$ cat src/rtl/pixel_word_packer_pkg.sv
// Shared imager definitions for the pixel word packer.
package pixel_word_packer_pkg;

  localparam int unsigned PIXELS_PER_WORD = 4;
  localparam int unsigned LANE_W          = 2;
  localparam int unsigned STAGE_LANES     = PIXELS_PER_WORD - 1;
  localparam int unsigned PIXEL_W         = 8;
  localparam int unsigned WORD_W          = PIXELS_PER_WORD * PIXEL_W;

  typedef logic [LANE_W-1:0] lane_idx_t;

  typedef enum logic {
    ACCUM = 1'b0,
    FLUSH = 1'b1
  } packer_state_e;

  localparam logic [PIXEL_W-1:0] PAD_BYTE_DEFAULT = 8'h00;

endpackage

$ cat src/rtl/pixel_word_packer.sv
// Packs 8-bit pixels into 32-bit FIFO words with one-word backpressure
// buffering, padded frame-end flush and drop accounting.
module pixel_word_packer
  import pixel_word_packer_pkg::*;
#(
  parameter logic [7:0]  PAD_BYTE = PAD_BYTE_DEFAULT,
  parameter int unsigned DROP_W   = 16
) (
  input  logic              clk,
  input  logic              reset,
  input  logic              clear,
  input  logic              pixel_valid,
  input  logic [7:0]        pixel_data,
  input  logic              frame_done,
  input  logic              fifo_full,
  output logic              word_valid,
  output logic [31:0]       word_data,
  output logic              word_last,
  output logic              frame_flushed,
  output logic              overflow,
  output logic [DROP_W-1:0] drop_count
);

  localparam lane_idx_t LANE_MAX = lane_idx_t'(PIXELS_PER_WORD - 1);

  packer_state_e                         state_q, state_d;
  lane_idx_t                             cnt_q, cnt_d;
  logic [STAGE_LANES-1:0][PIXEL_W-1:0]   stage_q, stage_d;
  logic                                  pend_valid_q, pend_valid_d;
  logic [WORD_W-1:0]                     pend_data_q, pend_data_d;
  logic                                  pend_last_q, pend_last_d;
  logic                                  word_valid_q;
  logic [WORD_W-1:0]                     word_data_q;
  logic                                  word_last_q;
  logic                                  frame_flushed_q;
  logic                                  overflow_q;
  logic [DROP_W-1:0]                     drop_count_q;

  logic              new_valid, new_last, tag_pend, empty_done, drop_hit;
  logic [WORD_W-1:0] new_data, pad_word;
  logic              emit, emit_last;
  logic [WORD_W-1:0] emit_data;

  always_comb begin
    state_d      = state_q;
    cnt_d        = cnt_q;
    stage_d      = stage_q;
    pend_valid_d = pend_valid_q;
    pend_data_d  = pend_data_q;
    pend_last_d  = pend_last_q;
    new_valid    = 1'b0;
    new_last     = 1'b0;
    new_data     = '0;
    pad_word     = {PIXELS_PER_WORD{PAD_BYTE}};
    tag_pend     = 1'b0;
    empty_done   = 1'b0;
    drop_hit     = 1'b0;
    emit         = 1'b0;
    emit_last    = 1'b0;
    emit_data    = word_data_q;

    // Stage the byte first; a same-cycle frame_done then flushes the result.
    if (state_q == ACCUM) begin
      if (pixel_valid) begin
        if (cnt_q == LANE_MAX) begin
          new_valid = 1'b1;
          new_data  = {pixel_data, stage_q};
          cnt_d     = '0;
        end else begin
          for (int unsigned i = 0; i < STAGE_LANES; i++) begin
            if (cnt_q == lane_idx_t'(i)) stage_d[i] = pixel_data;
          end
          cnt_d = cnt_q + lane_idx_t'(1);
        end
      end
      for (int unsigned i = 0; i < STAGE_LANES; i++) begin
        if (i < 32'(cnt_d)) pad_word[i*PIXEL_W +: PIXEL_W] = stage_d[i];
      end
      if (frame_done) begin
        if (cnt_d != '0) begin
          new_valid = 1'b1;
          new_last  = 1'b1;
          new_data  = pad_word;
          cnt_d     = '0;
        end else if (new_valid) begin
          new_last = 1'b1;
        end else if (pend_valid_q) begin
          tag_pend = 1'b1;
        end else begin
          empty_done = 1'b1;
        end
      end
    end else if (pixel_valid) begin
      // Pixels are discarded while flushing; only whole lost words count.
      cnt_d = cnt_q + lane_idx_t'(1);
      if (cnt_q == LANE_MAX) drop_hit = 1'b1;
    end

    if (pend_valid_q) begin
      if (!fifo_full) begin
        emit         = 1'b1;
        emit_data    = pend_data_q;
        emit_last    = pend_last_q | tag_pend;
        pend_valid_d = new_valid;
        pend_data_d  = new_data;
        pend_last_d  = new_last;
      end else begin
        pend_last_d = pend_last_q | tag_pend;
        // A dropped last word hands its frame-end tag to the held word.
        if (new_valid) begin
          drop_hit    = 1'b1;
          pend_last_d = pend_last_d | new_last;
        end
      end
    end else if (new_valid) begin
      if (!fifo_full) begin
        emit      = 1'b1;
        emit_data = new_data;
        emit_last = new_last;
      end else begin
        pend_valid_d = 1'b1;
        pend_data_d  = new_data;
        pend_last_d  = new_last;
      end
    end

    state_d = (pend_valid_d && pend_last_d) ? FLUSH : ACCUM;
    if (state_q == FLUSH && emit_last) cnt_d = '0;
  end

  always_ff @(posedge clk or posedge reset) begin
    if (reset) begin
      state_q         <= ACCUM;
      cnt_q           <= '0;
      stage_q         <= '0;
      pend_valid_q    <= 1'b0;
      pend_data_q     <= '0;
      pend_last_q     <= 1'b0;
      word_valid_q    <= 1'b0;
      word_data_q     <= '0;
      word_last_q     <= 1'b0;
      frame_flushed_q <= 1'b0;
      overflow_q      <= 1'b0;
      drop_count_q    <= '0;
    end else if (clear) begin
      state_q         <= ACCUM;
      cnt_q           <= '0;
      stage_q         <= '0;
      pend_valid_q    <= 1'b0;
      pend_data_q     <= '0;
      pend_last_q     <= 1'b0;
      word_valid_q    <= 1'b0;
      word_data_q     <= '0;
      word_last_q     <= 1'b0;
      frame_flushed_q <= 1'b0;
      overflow_q      <= 1'b0;
      drop_count_q    <= '0;
    end else begin
      state_q         <= state_d;
      cnt_q           <= cnt_d;
      stage_q         <= stage_d;
      pend_valid_q    <= pend_valid_d;
      pend_data_q     <= pend_data_d;
      pend_last_q     <= pend_last_d;
      word_valid_q    <= emit;
      word_last_q     <= emit & emit_last;
      frame_flushed_q <= empty_done | (emit & emit_last);
      if (emit) word_data_q <= emit_data;
      if (drop_hit) begin
        overflow_q <= 1'b1;
        if (drop_count_q != '1) drop_count_q <= drop_count_q + DROP_W'(1);
      end
    end
  end

  assign word_valid    = word_valid_q;
  assign word_data     = word_data_q;
  assign word_last     = word_last_q;
  assign frame_flushed = frame_flushed_q;
  assign overflow      = overflow_q;
  assign drop_count    = drop_count_q;

endmodule

$ cat config.mk
export PLATFORM = ihp-sg13g2
export DESIGN_NAME = pixel_word_packer
export DESIGN_NICKNAME = d
export VERILOG_FILES = /design/src/rtl/pixel_word_packer_pkg.sv /design/src/rtl/pixel_word_packer.sv
export SDC_FILE = /design/constraint.sdc
export NUM_CORES = 1
export LEC_CHECK = 0
export ABC_AREA = 1
export CORE_MARGIN = 20
export CORE_UTILIZATION = 55
export DETAILED_ROUTE_END_ITERATION = 10
export DONT_BUFFER_PORTS = 1
export HOLD_SLACK_MARGIN = 0.08
export PLACE_DENSITY = 0.73
export SKIP_LAST_GASP = 1
export SYNTH_ARGS = -nofsm -noshare
export SYNTH_HDL_FRONTEND = slang
export SYNTH_SLANG_ARGS = --single-unit
$ cat constraint.sdc
create_clock -name clk -period 3.74 [get_ports clk]
set_input_delay 0.374 -clock clk [delete_from_list [all_inputs] [get_ports clk]]
set_output_delay 0.374 -clock clk [all_outputs]
set_load 0.1 [all_outputs]
# == Yosys cells after proc, flatten, opt, wreduce, memory -nomap -nowiden ==
# Cells that the tools add are included.
# W data, S select, Z words.
# classes
addsub,2
order_cmp,3
n_eq_ne,8
muxes,86
bitwise_logic,4
reduce_logical,12
# ops
operator,count
$mux W32,15
$mux W24,4
$mux W1,49
$mux W16,3
$mux W8,6
$mux W2,9
$add A16 B1 Y16 const B,1
$ne A16 B16 Y1 const B,1
$reduce_bool A2 Y1,4
$ne A3 B3 Y1 const B,2
$reduce_bool A3 Y1,2
$eq A2 B2 Y1 const B,2
$lt A1 B2 Y1 const A,2
$ne A4 B3 Y1 const B,1
$reduce_and A4 Y1,1
$or A1 B1 Y1,3
$reduce_and A3 Y1,1
$add A2 B1 Y2 const B,1
$eq A2 B1 Y1 const B,1
$logic_and A1 B1 Y1,2
$logic_not A2 Y1,1
$lt A2 B2 Y1 const A,1
$ne A2 B2 Y1 const B,1
$reduce_and A2 Y1,1
$and A1 B1 Y1,1
# totals
register_bits,113
out_inout_bits,52
word_cells,129

# == Longest topological paths before layout ==
# Gate-level depths: netlist of run 1.
# logic_depth
word_depth,16
ltp_mapped,16
depth_no_buf,12

# == Worst setup path before layout of run 1 ==
# OpenSTA, ideal clock, no wires.
# synth_timing
kind,reg2reg
startpoint,reg drop_count_q[0] (netlist: drop_count[0])
endpoint,reg drop_count_q[5] (netlist: drop_count[5])
t_arrival_ps,1743
t_required_ps,3621
path_slack_ps,1879
stages_incl_launch_ff,13
path_buffers,2
period_less_slack_ps,1861
cell_sequence,dfrbpq_1 -> nand2_2 -> nor3_2 -> nand4_1 -> nor3_2 -> nand4_1 -> nor3_2 -> nand3_1 -> buf_4 -> nand2_2 -> buf_8 -> nand2_2 -> nand2_2
# synth_via
elab_chain_len,4
# synth_lines
element,line_no,rtl
start: declaration,pixel_word_packer.sv:37,logic [DROP_W-1:0] drop_count_q;
start signal: assignment,pixel_word_packer.sv:171,if (drop_count_q != '1) drop_count_q <= drop_count_q + DROP_W'(1);
$add A16 B1 Y16,pixel_word_packer.sv:171,
$mux W16,pixel_word_packer.sv:171,
$mux W16,pixel_word_packer.sv:169,if (drop_hit) begin
$mux W16,pixel_word_packer.sv:145,end else if (clear) begin
# Parallel ways exist; a longest one is shown, timed or not. The select of a mux whose other input is x is not followed.
# A chain may end at the register's enable or synchronous reset.

# == Final worst setup path of run 1 ==
# layout_timing
startpoint,reg drop_count_q[2] (netlist: drop_count[2])
endpoint,reg drop_count_q[2] (netlist: drop_count[2])
# Same word-level chain as after synthesis.

==> results of run 1 <==
==> how the worst min path moves through the flow <==
stage	from	to	slack (ns)	cells after the start
after floorplan	pend_data_q[20]$_DFFE_PP0P_	pend_data_q[20]$_DFFE_PP0P_	0.26	2
after global placement	pend_data_q[16]$_DFFE_PP0P_	pend_data_q[16]$_DFFE_PP0P_	0.28	2
after detailed placement	pend_data_q[19]$_DFFE_PP0P_	pend_data_q[19]$_DFFE_PP0P_	0.28	2
after CTS	pixel_data[5]	pend_data_q[29]$_DFFE_PP0P_	0.11	2
after global routing	pixel_data[5]	pend_data_q[29]$_DFFE_PP0P_	0.1	2
final	fifo_full	word_valid$_DFF_PP0_	0.12	1
==> logic make-up after synthesis <==
family,synth area share (%)
AND/OR/NAND/NOR,24.28
AO/OA/AOI/OAI,14.01
flip-flops,52.17
XOR/XNOR,0.1368
buffers and inverters,9.404
==> registers in the layout (all words and copies together) (netlist names), 2 cells and up <==
name,count
drop_count,16
stage_q,24
pend_data_q,32
word_data,32
cnt_q,2
==> placed cells by master, fill, tap and decap left out, types with 2 or more instances in the layout <==
| cell | count |
|---|---|
| inv_8 | 2 |
| nand4_1 | 2 |
| o21ai_1 | 107 |
| nor3_1 | 18 |
| nand2_1 | 111 |
| dfrbpq_1 | 113 |
| nand3_1 | 62 |
| buf_8 | 33 |
| nand3b_1 | 2 |
| buf_16 | 16 |
| nand2b_1 | 26 |
| a221oi_1 | 3 |
| nor2b_1 | 3 |
| nand2_2 | 24 |
| a21oi_1 | 22 |
| inv_1 | 118 |
| nor2_2 | 3 |
| nor2_1 | 48 |
| nor3_2 | 5 |
| a22oi_1 | 24 |
| buf_1 | 64 |
==> power breakdown <==
part	total [mW]	switching (mW)	internal [mW]
clock	1.78	0.502	1.28
combinational	0.129	0.0936	0.0349
sequential	1.72	0.0502	1.67
total	3.63	0.645	2.98
==> synth_stat cells, drive strengths merged <==
library cell    n  area [µm²]
dfrbpq        113        5536
nand3          62       562.5
nor3           23       244.9
inv           106       607.8
nand2         135        1067
nor2b           3       27.22
nor4            1       10.89
nand3b          2       25.40
a21oi          22       199.6
a221oi          3       43.55
o21ai         107       970.7
nand2b         26       235.9
nor2           51       381.0
nand4           2       21.77
a22oi          24       260.4
buf            42       390.1
xnor2           1       14.52
a21o            1       12.70
==> critical path, stage by stage, from the launching register on <==
cell      delay (ns)
dfrbpq_1        0.49
inv_1           0.14
nor3_2          0.16
nand4_1         0.21
nor3_2          0.16
nand4_1         0.17
nor3_2          0.12
nand3_1         0.26
nand2_2         0.18
buf_1           0.27
nand2_2         0.09
nand2_2         0.04
==> stage by stage <==
| step | worst slack (ns) | util [%] | hold slack, ns | instances | power (mW) |
|---|---|---|---|---|---|
| 2_1_floorplan | 1.219 | - | 0.2643 | 724 | 1.832 |
| 3_3_place_gp | 1.440 | 56.61 | 0.2751 | 746 | 1.854 |
| 3_5_place_dp | 1.335 | 56.61 | 0.2799 | 746 | 1.859 |
| 4_1_cts | 1.318 | 65.10 | 0.1121 | 811 | 3.640 |
| 5_1_grt | 1.092 | 65.10 | 0.09798 | 811 | 3.724 |
| 6_report | 1.321 | 65.10 | 0.1201 | 811 | 3.628 |
==> routing by layer <==
layer   up-vias  share of wire, %  track usage [%]
Metal5        -             0.024                0
Metal2     2353                56            24.01
Metal1     2604                 -                -
Metal4        2               2.8                0
Metal3      116                41            13.51
==> area by class of cell <==
| cell class | count | area (µm²) | area share, % |
|---|---|---|---|
| clock buffers | 49 | 1504 | 12.24 |
| clock inverters | 15 | 81.65 | 0.6644 |
| inverters | 106 | 607.8 | 4.946 |
| multi-input cells | 463 | 4079 | 33.19 |
| flip-flops and latches | 113 | 5536 | 45.05 |
| repair buffers | 65 | 480.8 | 3.913 |
==> what timing repair did <==
| item | CTS | global route |
|---|---|---|
| setup buffers | 0 | 0 |
| hold endpoints to repair | 3 | 0 |
| hold buffers | 1 | 0 |
==> out/results.ini, run 1 <==
[status]
outcome = finished, violations left
violations = fanout limit

[placement]
hpwl_um = 15360
placed_area_um2 = 10690
gp_congestion = 0.4977
portBuffers = 0

[min_path]
hp-class = input port to flop

[grt]
grt_usage_pct = 9.080
grt_pass1_wl_um = 33110
grt_max_degree = 23
antenna_found_initial = 0
grt_pass1_vias = 5070
overflow = 0

[logic_synthesis]
synth.yosys.seq_area_share_pct = 52.17
syn_area_um2 = 10610
syn-num-nets = 738
synthCells = 724
synth_cell_type_count = 26
avgSynthCellArea_um2 = 14.66
yosys_warnings = 1
synth_seq_cells = 113

[critical_path]
cp-end-kind = flop
r2r-end = drop_count[2]$_DFFE_PP0P_
regToRegSetupSlack_ns = 1.32
r2r_cells = 11
worstPathMaxFanout = 8
required_ns = 3.98
cp-start-kind = flop
endpoint = drop_count[2]$_DFFE_PP0P_
reg2reg_from = drop_count[2]$_DFFE_PP0P_
timing_worst_setup_path_type = flop to flop
crit_start = drop_count[2]$_DFFE_PP0P_
critPathArrivalTime_ns = 2.66

[pwr]
power_density_nw_per_um2 = 295.2
leakagePower_nw = 484.4
irDropWorstVdd_mv = 6.989

[sta]
drv_fanout = 1
hold_violations = 0
period_share_pct = 64.67
maxSlewViolCount = 0
setup_tns_ns = 0
relSlewSlack_pct = 74.28
setup_viol = 0
clock_skew_ns = 0.004778
worst_pin_slew_ns = 0.6450
rsz0062_at_grt = false
fin_crit_ns = 2.419
timing.fmax_mhz = 413.5

[routing]
vias = 5075
routedWlPerCell_um = 26.00
wirelength_um = 21090
dr_wl_metal3_um = 8706
dr.pass1.iters = 4
viasPerCell = 6.258
metal2Wirelength_um = 11790
drt_iter0_markers = 229
wl_metal4_um = 581
drc = 0
ant_nets = 0

[clocking]
numCtsBuffers = 49
cts_resized = 0
tritoncts = built
insertion_delay_ns = 0.36
clk_pin_slew_ns = 0.02
clk_path_buf_depth = 3
cts-root-buf = buf_8
cts.htree.levels = 5
clock-sinks = 113

[flow_run]
maxCapViolations = 0

[finish]
fillers = 964
n_antenna_cell = 0
drive_above_1_share_pct = 10.36
fin_nets = 812
final_cell_area_um2 = 12290
area_growth_syn_to_layout_pct = 15.80

[floorplan]
fp.dieH_um = 178.9
initial_utilization_pct = 56.22
taps = 0
rows = 36
die_w_um = 178.9
ios = 66
core_um2 = 18880
die_area_um2 = 32010

No activity file was read; power rests on OpenSTA's default activity.
==> inputs of run 2 (changes only) <==
- ABC_AREA: 1 -> 0
- clock period: 3.74 -> 2.3 ns (I/O delays scaled with it)
==> run 2 against run 1 <==
  * The run still ends with fanout limit unresolved
  * Critical path type is now input port to flop
  * Final area rose by 2.6%
  * Synthesized cell count fell by 6.6%
  * Largest power group unchanged
  * Critical endpoint is now drop_count[9]$_DFFE_PP0P_
  * Critical path depth fell by 2
  * Via count rose by 4.8%
  * Largest cell class unchanged
==> out/results.ini, run 2 <==
[grt]
overflow = 0  ; unchanged
grt_max_degree = 50  ; +120%
grt_pass1_vias = 5256  ; +3.7%
antenna_found_initial = 0  ; unchanged
grt_usage_pct = 9.566  ; +0.49 points
grt_pass1_wl_um = 36010  ; +8.8%

[sta]
clock_skew_ns = 0.007593  ; +0.002815 ns
period_share_pct = 73.11
relSlewSlack_pct = 78.44  ; +4.2 points
timing.fmax_mhz = 594.7
setup_tns_ns = 0  ; unchanged
maxSlewViolCount = 0  ; unchanged
setup_viol = 0  ; unchanged
worst_pin_slew_ns = 0.5406  ; -0.1044 ns
timing.hold.ws_ns = 0.09461  ; -0.02547 ns
hold_violations = 0  ; unchanged
rsz0062_at_grt = false
drv_fanout = 1  ; unchanged
fin_crit_ns = 1.681

[routing]
wirelength_um = 23170  ; +9.9%
drc = 0  ; unchanged
viasPerCell = 6.768  ; +8.2%
ant_nets = 0  ; unchanged
routedWlPerCell_um = 29.48  ; +13%
drt_iter0_markers = 429  ; +87%
dr.pass1.iters = 4  ; unchanged
vias = 5320  ; +4.8%

[logic_synthesis]
syn-num-nets = 690  ; -6.5%
yosysTopAreaCellShare_pct = 51.22  ; -0.95 points
avgSynthCellArea_um2 = 15.99  ; +9.1%
yosysMostFrequentCell = dfrbpq_1
yosys_warnings = 1  ; unchanged
syn_area_um2 = 10810  ; +1.9%
ys_top_cells_by_area = dfrbpq_1, o21ai_1, nand2_1
synth_ff_type = dfrbpq_1
synth.yosys.seq_area_share_pct = 51.22  ; -0.95 points
synth_seq_cells = 113  ; unchanged
yosysTopAreaCell = dfrbpq_1
synthCells = 676  ; -6.6%
synth_cell_type_count = 36  ; +38%
synthTopCellsByCount = dfrbpq_1, nand2_1, o21ai_1, inv_1, a22oi_1

[critical_path]
path_depth = 9  ; -2
cp.buffers_inverters = 6  ; +4
critPathTopFamily = buffers and inverters
timing_worst_setup_path_type = input port to flop
worstPathCellList = dlygate4sd3_1, buf_1, buf_1, buf_1, nor4_2, buf_1, buf_1, or4_1, nand3_1
r2r_cells = 8  ; -3
cpMaxStageDelayCell = dlygate4sd3_1
critPathArrivalTime_ns = 1.92  ; -0.74 ns
cp-start-kind = input port
required_ns = 2.54  ; -1.44 ns
cp_slowest_stage_delay_ns = 0.37  ; -0.12 ns
crit_top_cell = buf_1
worstPathMaxFanout = 8  ; unchanged
cp-end-kind = flop

[floorplan]
core_um2 = 19010  ; +0.69%
initial_utilization_pct = 56.87  ; +0.65 points
rows = 36  ; unchanged
die_area_um2 = 32470  ; +1.4%
die_w_um = 180.2  ; +0.72%
fp.dieH_um = 180.2  ; +0.72%
ios = 66  ; unchanged
taps = 0  ; unchanged

[placement]
hpwl_um = 15210  ; -0.95%
gp_congestion = 0.5010  ; +0.66%
portBuffers = 0  ; unchanged

[clocking]
cts_resized = 0  ; unchanged
cts.htree.levels = 5  ; unchanged
tritoncts = built
cts-root-buf = buf_8
clk_pin_slew_ns = 0.02  ; about the same
clock-sinks = 113  ; unchanged
clk_path_buf_depth = 3  ; unchanged
cts-hold-fix-buffers = 17  ; +16
numCtsBuffers = 49  ; unchanged
insertion_delay_ns = 0.36  ; about the same
cts_setup_buffers = 0  ; unchanged

[finish]
fin_nets = 787  ; -3.1%
n_antenna_cell = 0  ; unchanged
mostFrequentLayoutCells = dfrbpq_1, nand2_1, o21ai_1
drive_above_1_share_pct = 8.651  ; -1.7 points
final_common_cell = dfrbpq_1
fillers = 923  ; -4.3%
area_growth_syn_to_layout_pct = 16.60

[pwr]
irDropWorstVdd_mv = 6.603  ; -5.5%
leakagePower_nw = 484.3  ; about the same
power_density_nw_per_um2 = 484.3  ; +64%

[flow_run]
maxCapViolations = 0  ; unchanged

[min_path]
min_path_cells = 2  ; +1
hp-class = input port to flop

[status]
outcome = finished, violations left
violations = fanout limit

==> run 2: cell count changes in the layout (fill, tap and decap cells not counted), sizes merged, moves of 16 or more <==
cell,change
a22oi,+19
dlygate4sd3,+16
nand2,-32
o21ai,-21
nor2,-23
nand3,-50
buf,+24
inv,-53
or2,+19
a21oi,+19
==> run 2: where the power goes <==
group | switching (mW) | internal, mW
clock | 0.805 | 2.08
sequential | 0.0633 | 2.75
combinational | 0.310 | 0.106
total | 1.18 | 4.93
==> run 2: metal layers <==
metal | wire, µm | global-route usage (%) | part of all wire (%) | up-vias
Metal1 | - | - | - | 2626
Metal2 | 11690 | 24.16 | 50 | 2501
Metal4 | 1397 | 0.3567 | 6.0 | 2
Metal5 | 44 | 0 | 0.19 | -
Metal3 | 10040 | 14.86 | 43 | 191
==> run 2: final timing paths <==
kind | slack, ns | start | end
worst max-delay path | 0.62 | clear | drop_count[9]$_DFFE_PP0P_
worst min-delay path | 0.09 | frame_done | cnt_q[0]$_DFFE_PP0P_
worst max register to register | 0.62 | cnt_q[0]$_DFFE_PP0P_ | word_data[8]$_DFFE_PP0P_
worst min register to register | 0.28 | pend_data_q[4]$_DFFE_PP0P_ | pend_data_q[4]$_DFFE_PP0P_
max in group asynchronous | 1.13 | reset | pend_data_q[31]$_DFFE_PP0P_
min in group asynchronous | 0.49 | reset | stage_q[23]$_DFFE_PP0P_
==> run 2: stage by stage <==
step / area (µm²) / instances / power, mW / worst slack [ns] / util [%]
after floorplan: 10810 / 676 / 3.150 / 0.8371 / -
after global placement: 10680 / 697 / 3.186 / 0.7017 / 56.20
after detailed placement: 10680 / 697 / 3.197 / 0.6058 / 56.20
after CTS: 12550 / 778 / 6.113 / 0.4827 / 66.01
after global routing: 12600 / 786 / 6.265 / 0.4864 / 66.31
final: 12600 / 786 / 6.105 / 0.6185 / 66.31
==> run 2: area by class of cell <==
cell class	instances	area (µm²)	share of cell area, %
sequential	113	5536	43.92
clock inverter	15	81.65	0.6478
clock buffer	49	1504	11.93
inverter	53	295.7	2.346
timing repair buffer	105	936.2	7.428
multi-input combinational	451	4251	33.73
==> run 2: kinds of logic (layout without fill, tap and decap cells) <==
family | Yosys count | count (layout) | share of synthesized area [%]
flip-flops | 113 | 113 | 51.22
AO/OA/AOI/OAI | 198 | 198 | 18.62
AND/OR/NAND/NOR | 251 | 251 | 20.43
XOR/XNOR | 2 | 2 | 0.2686
buffers and inverters | 112 | 222 | 9.468
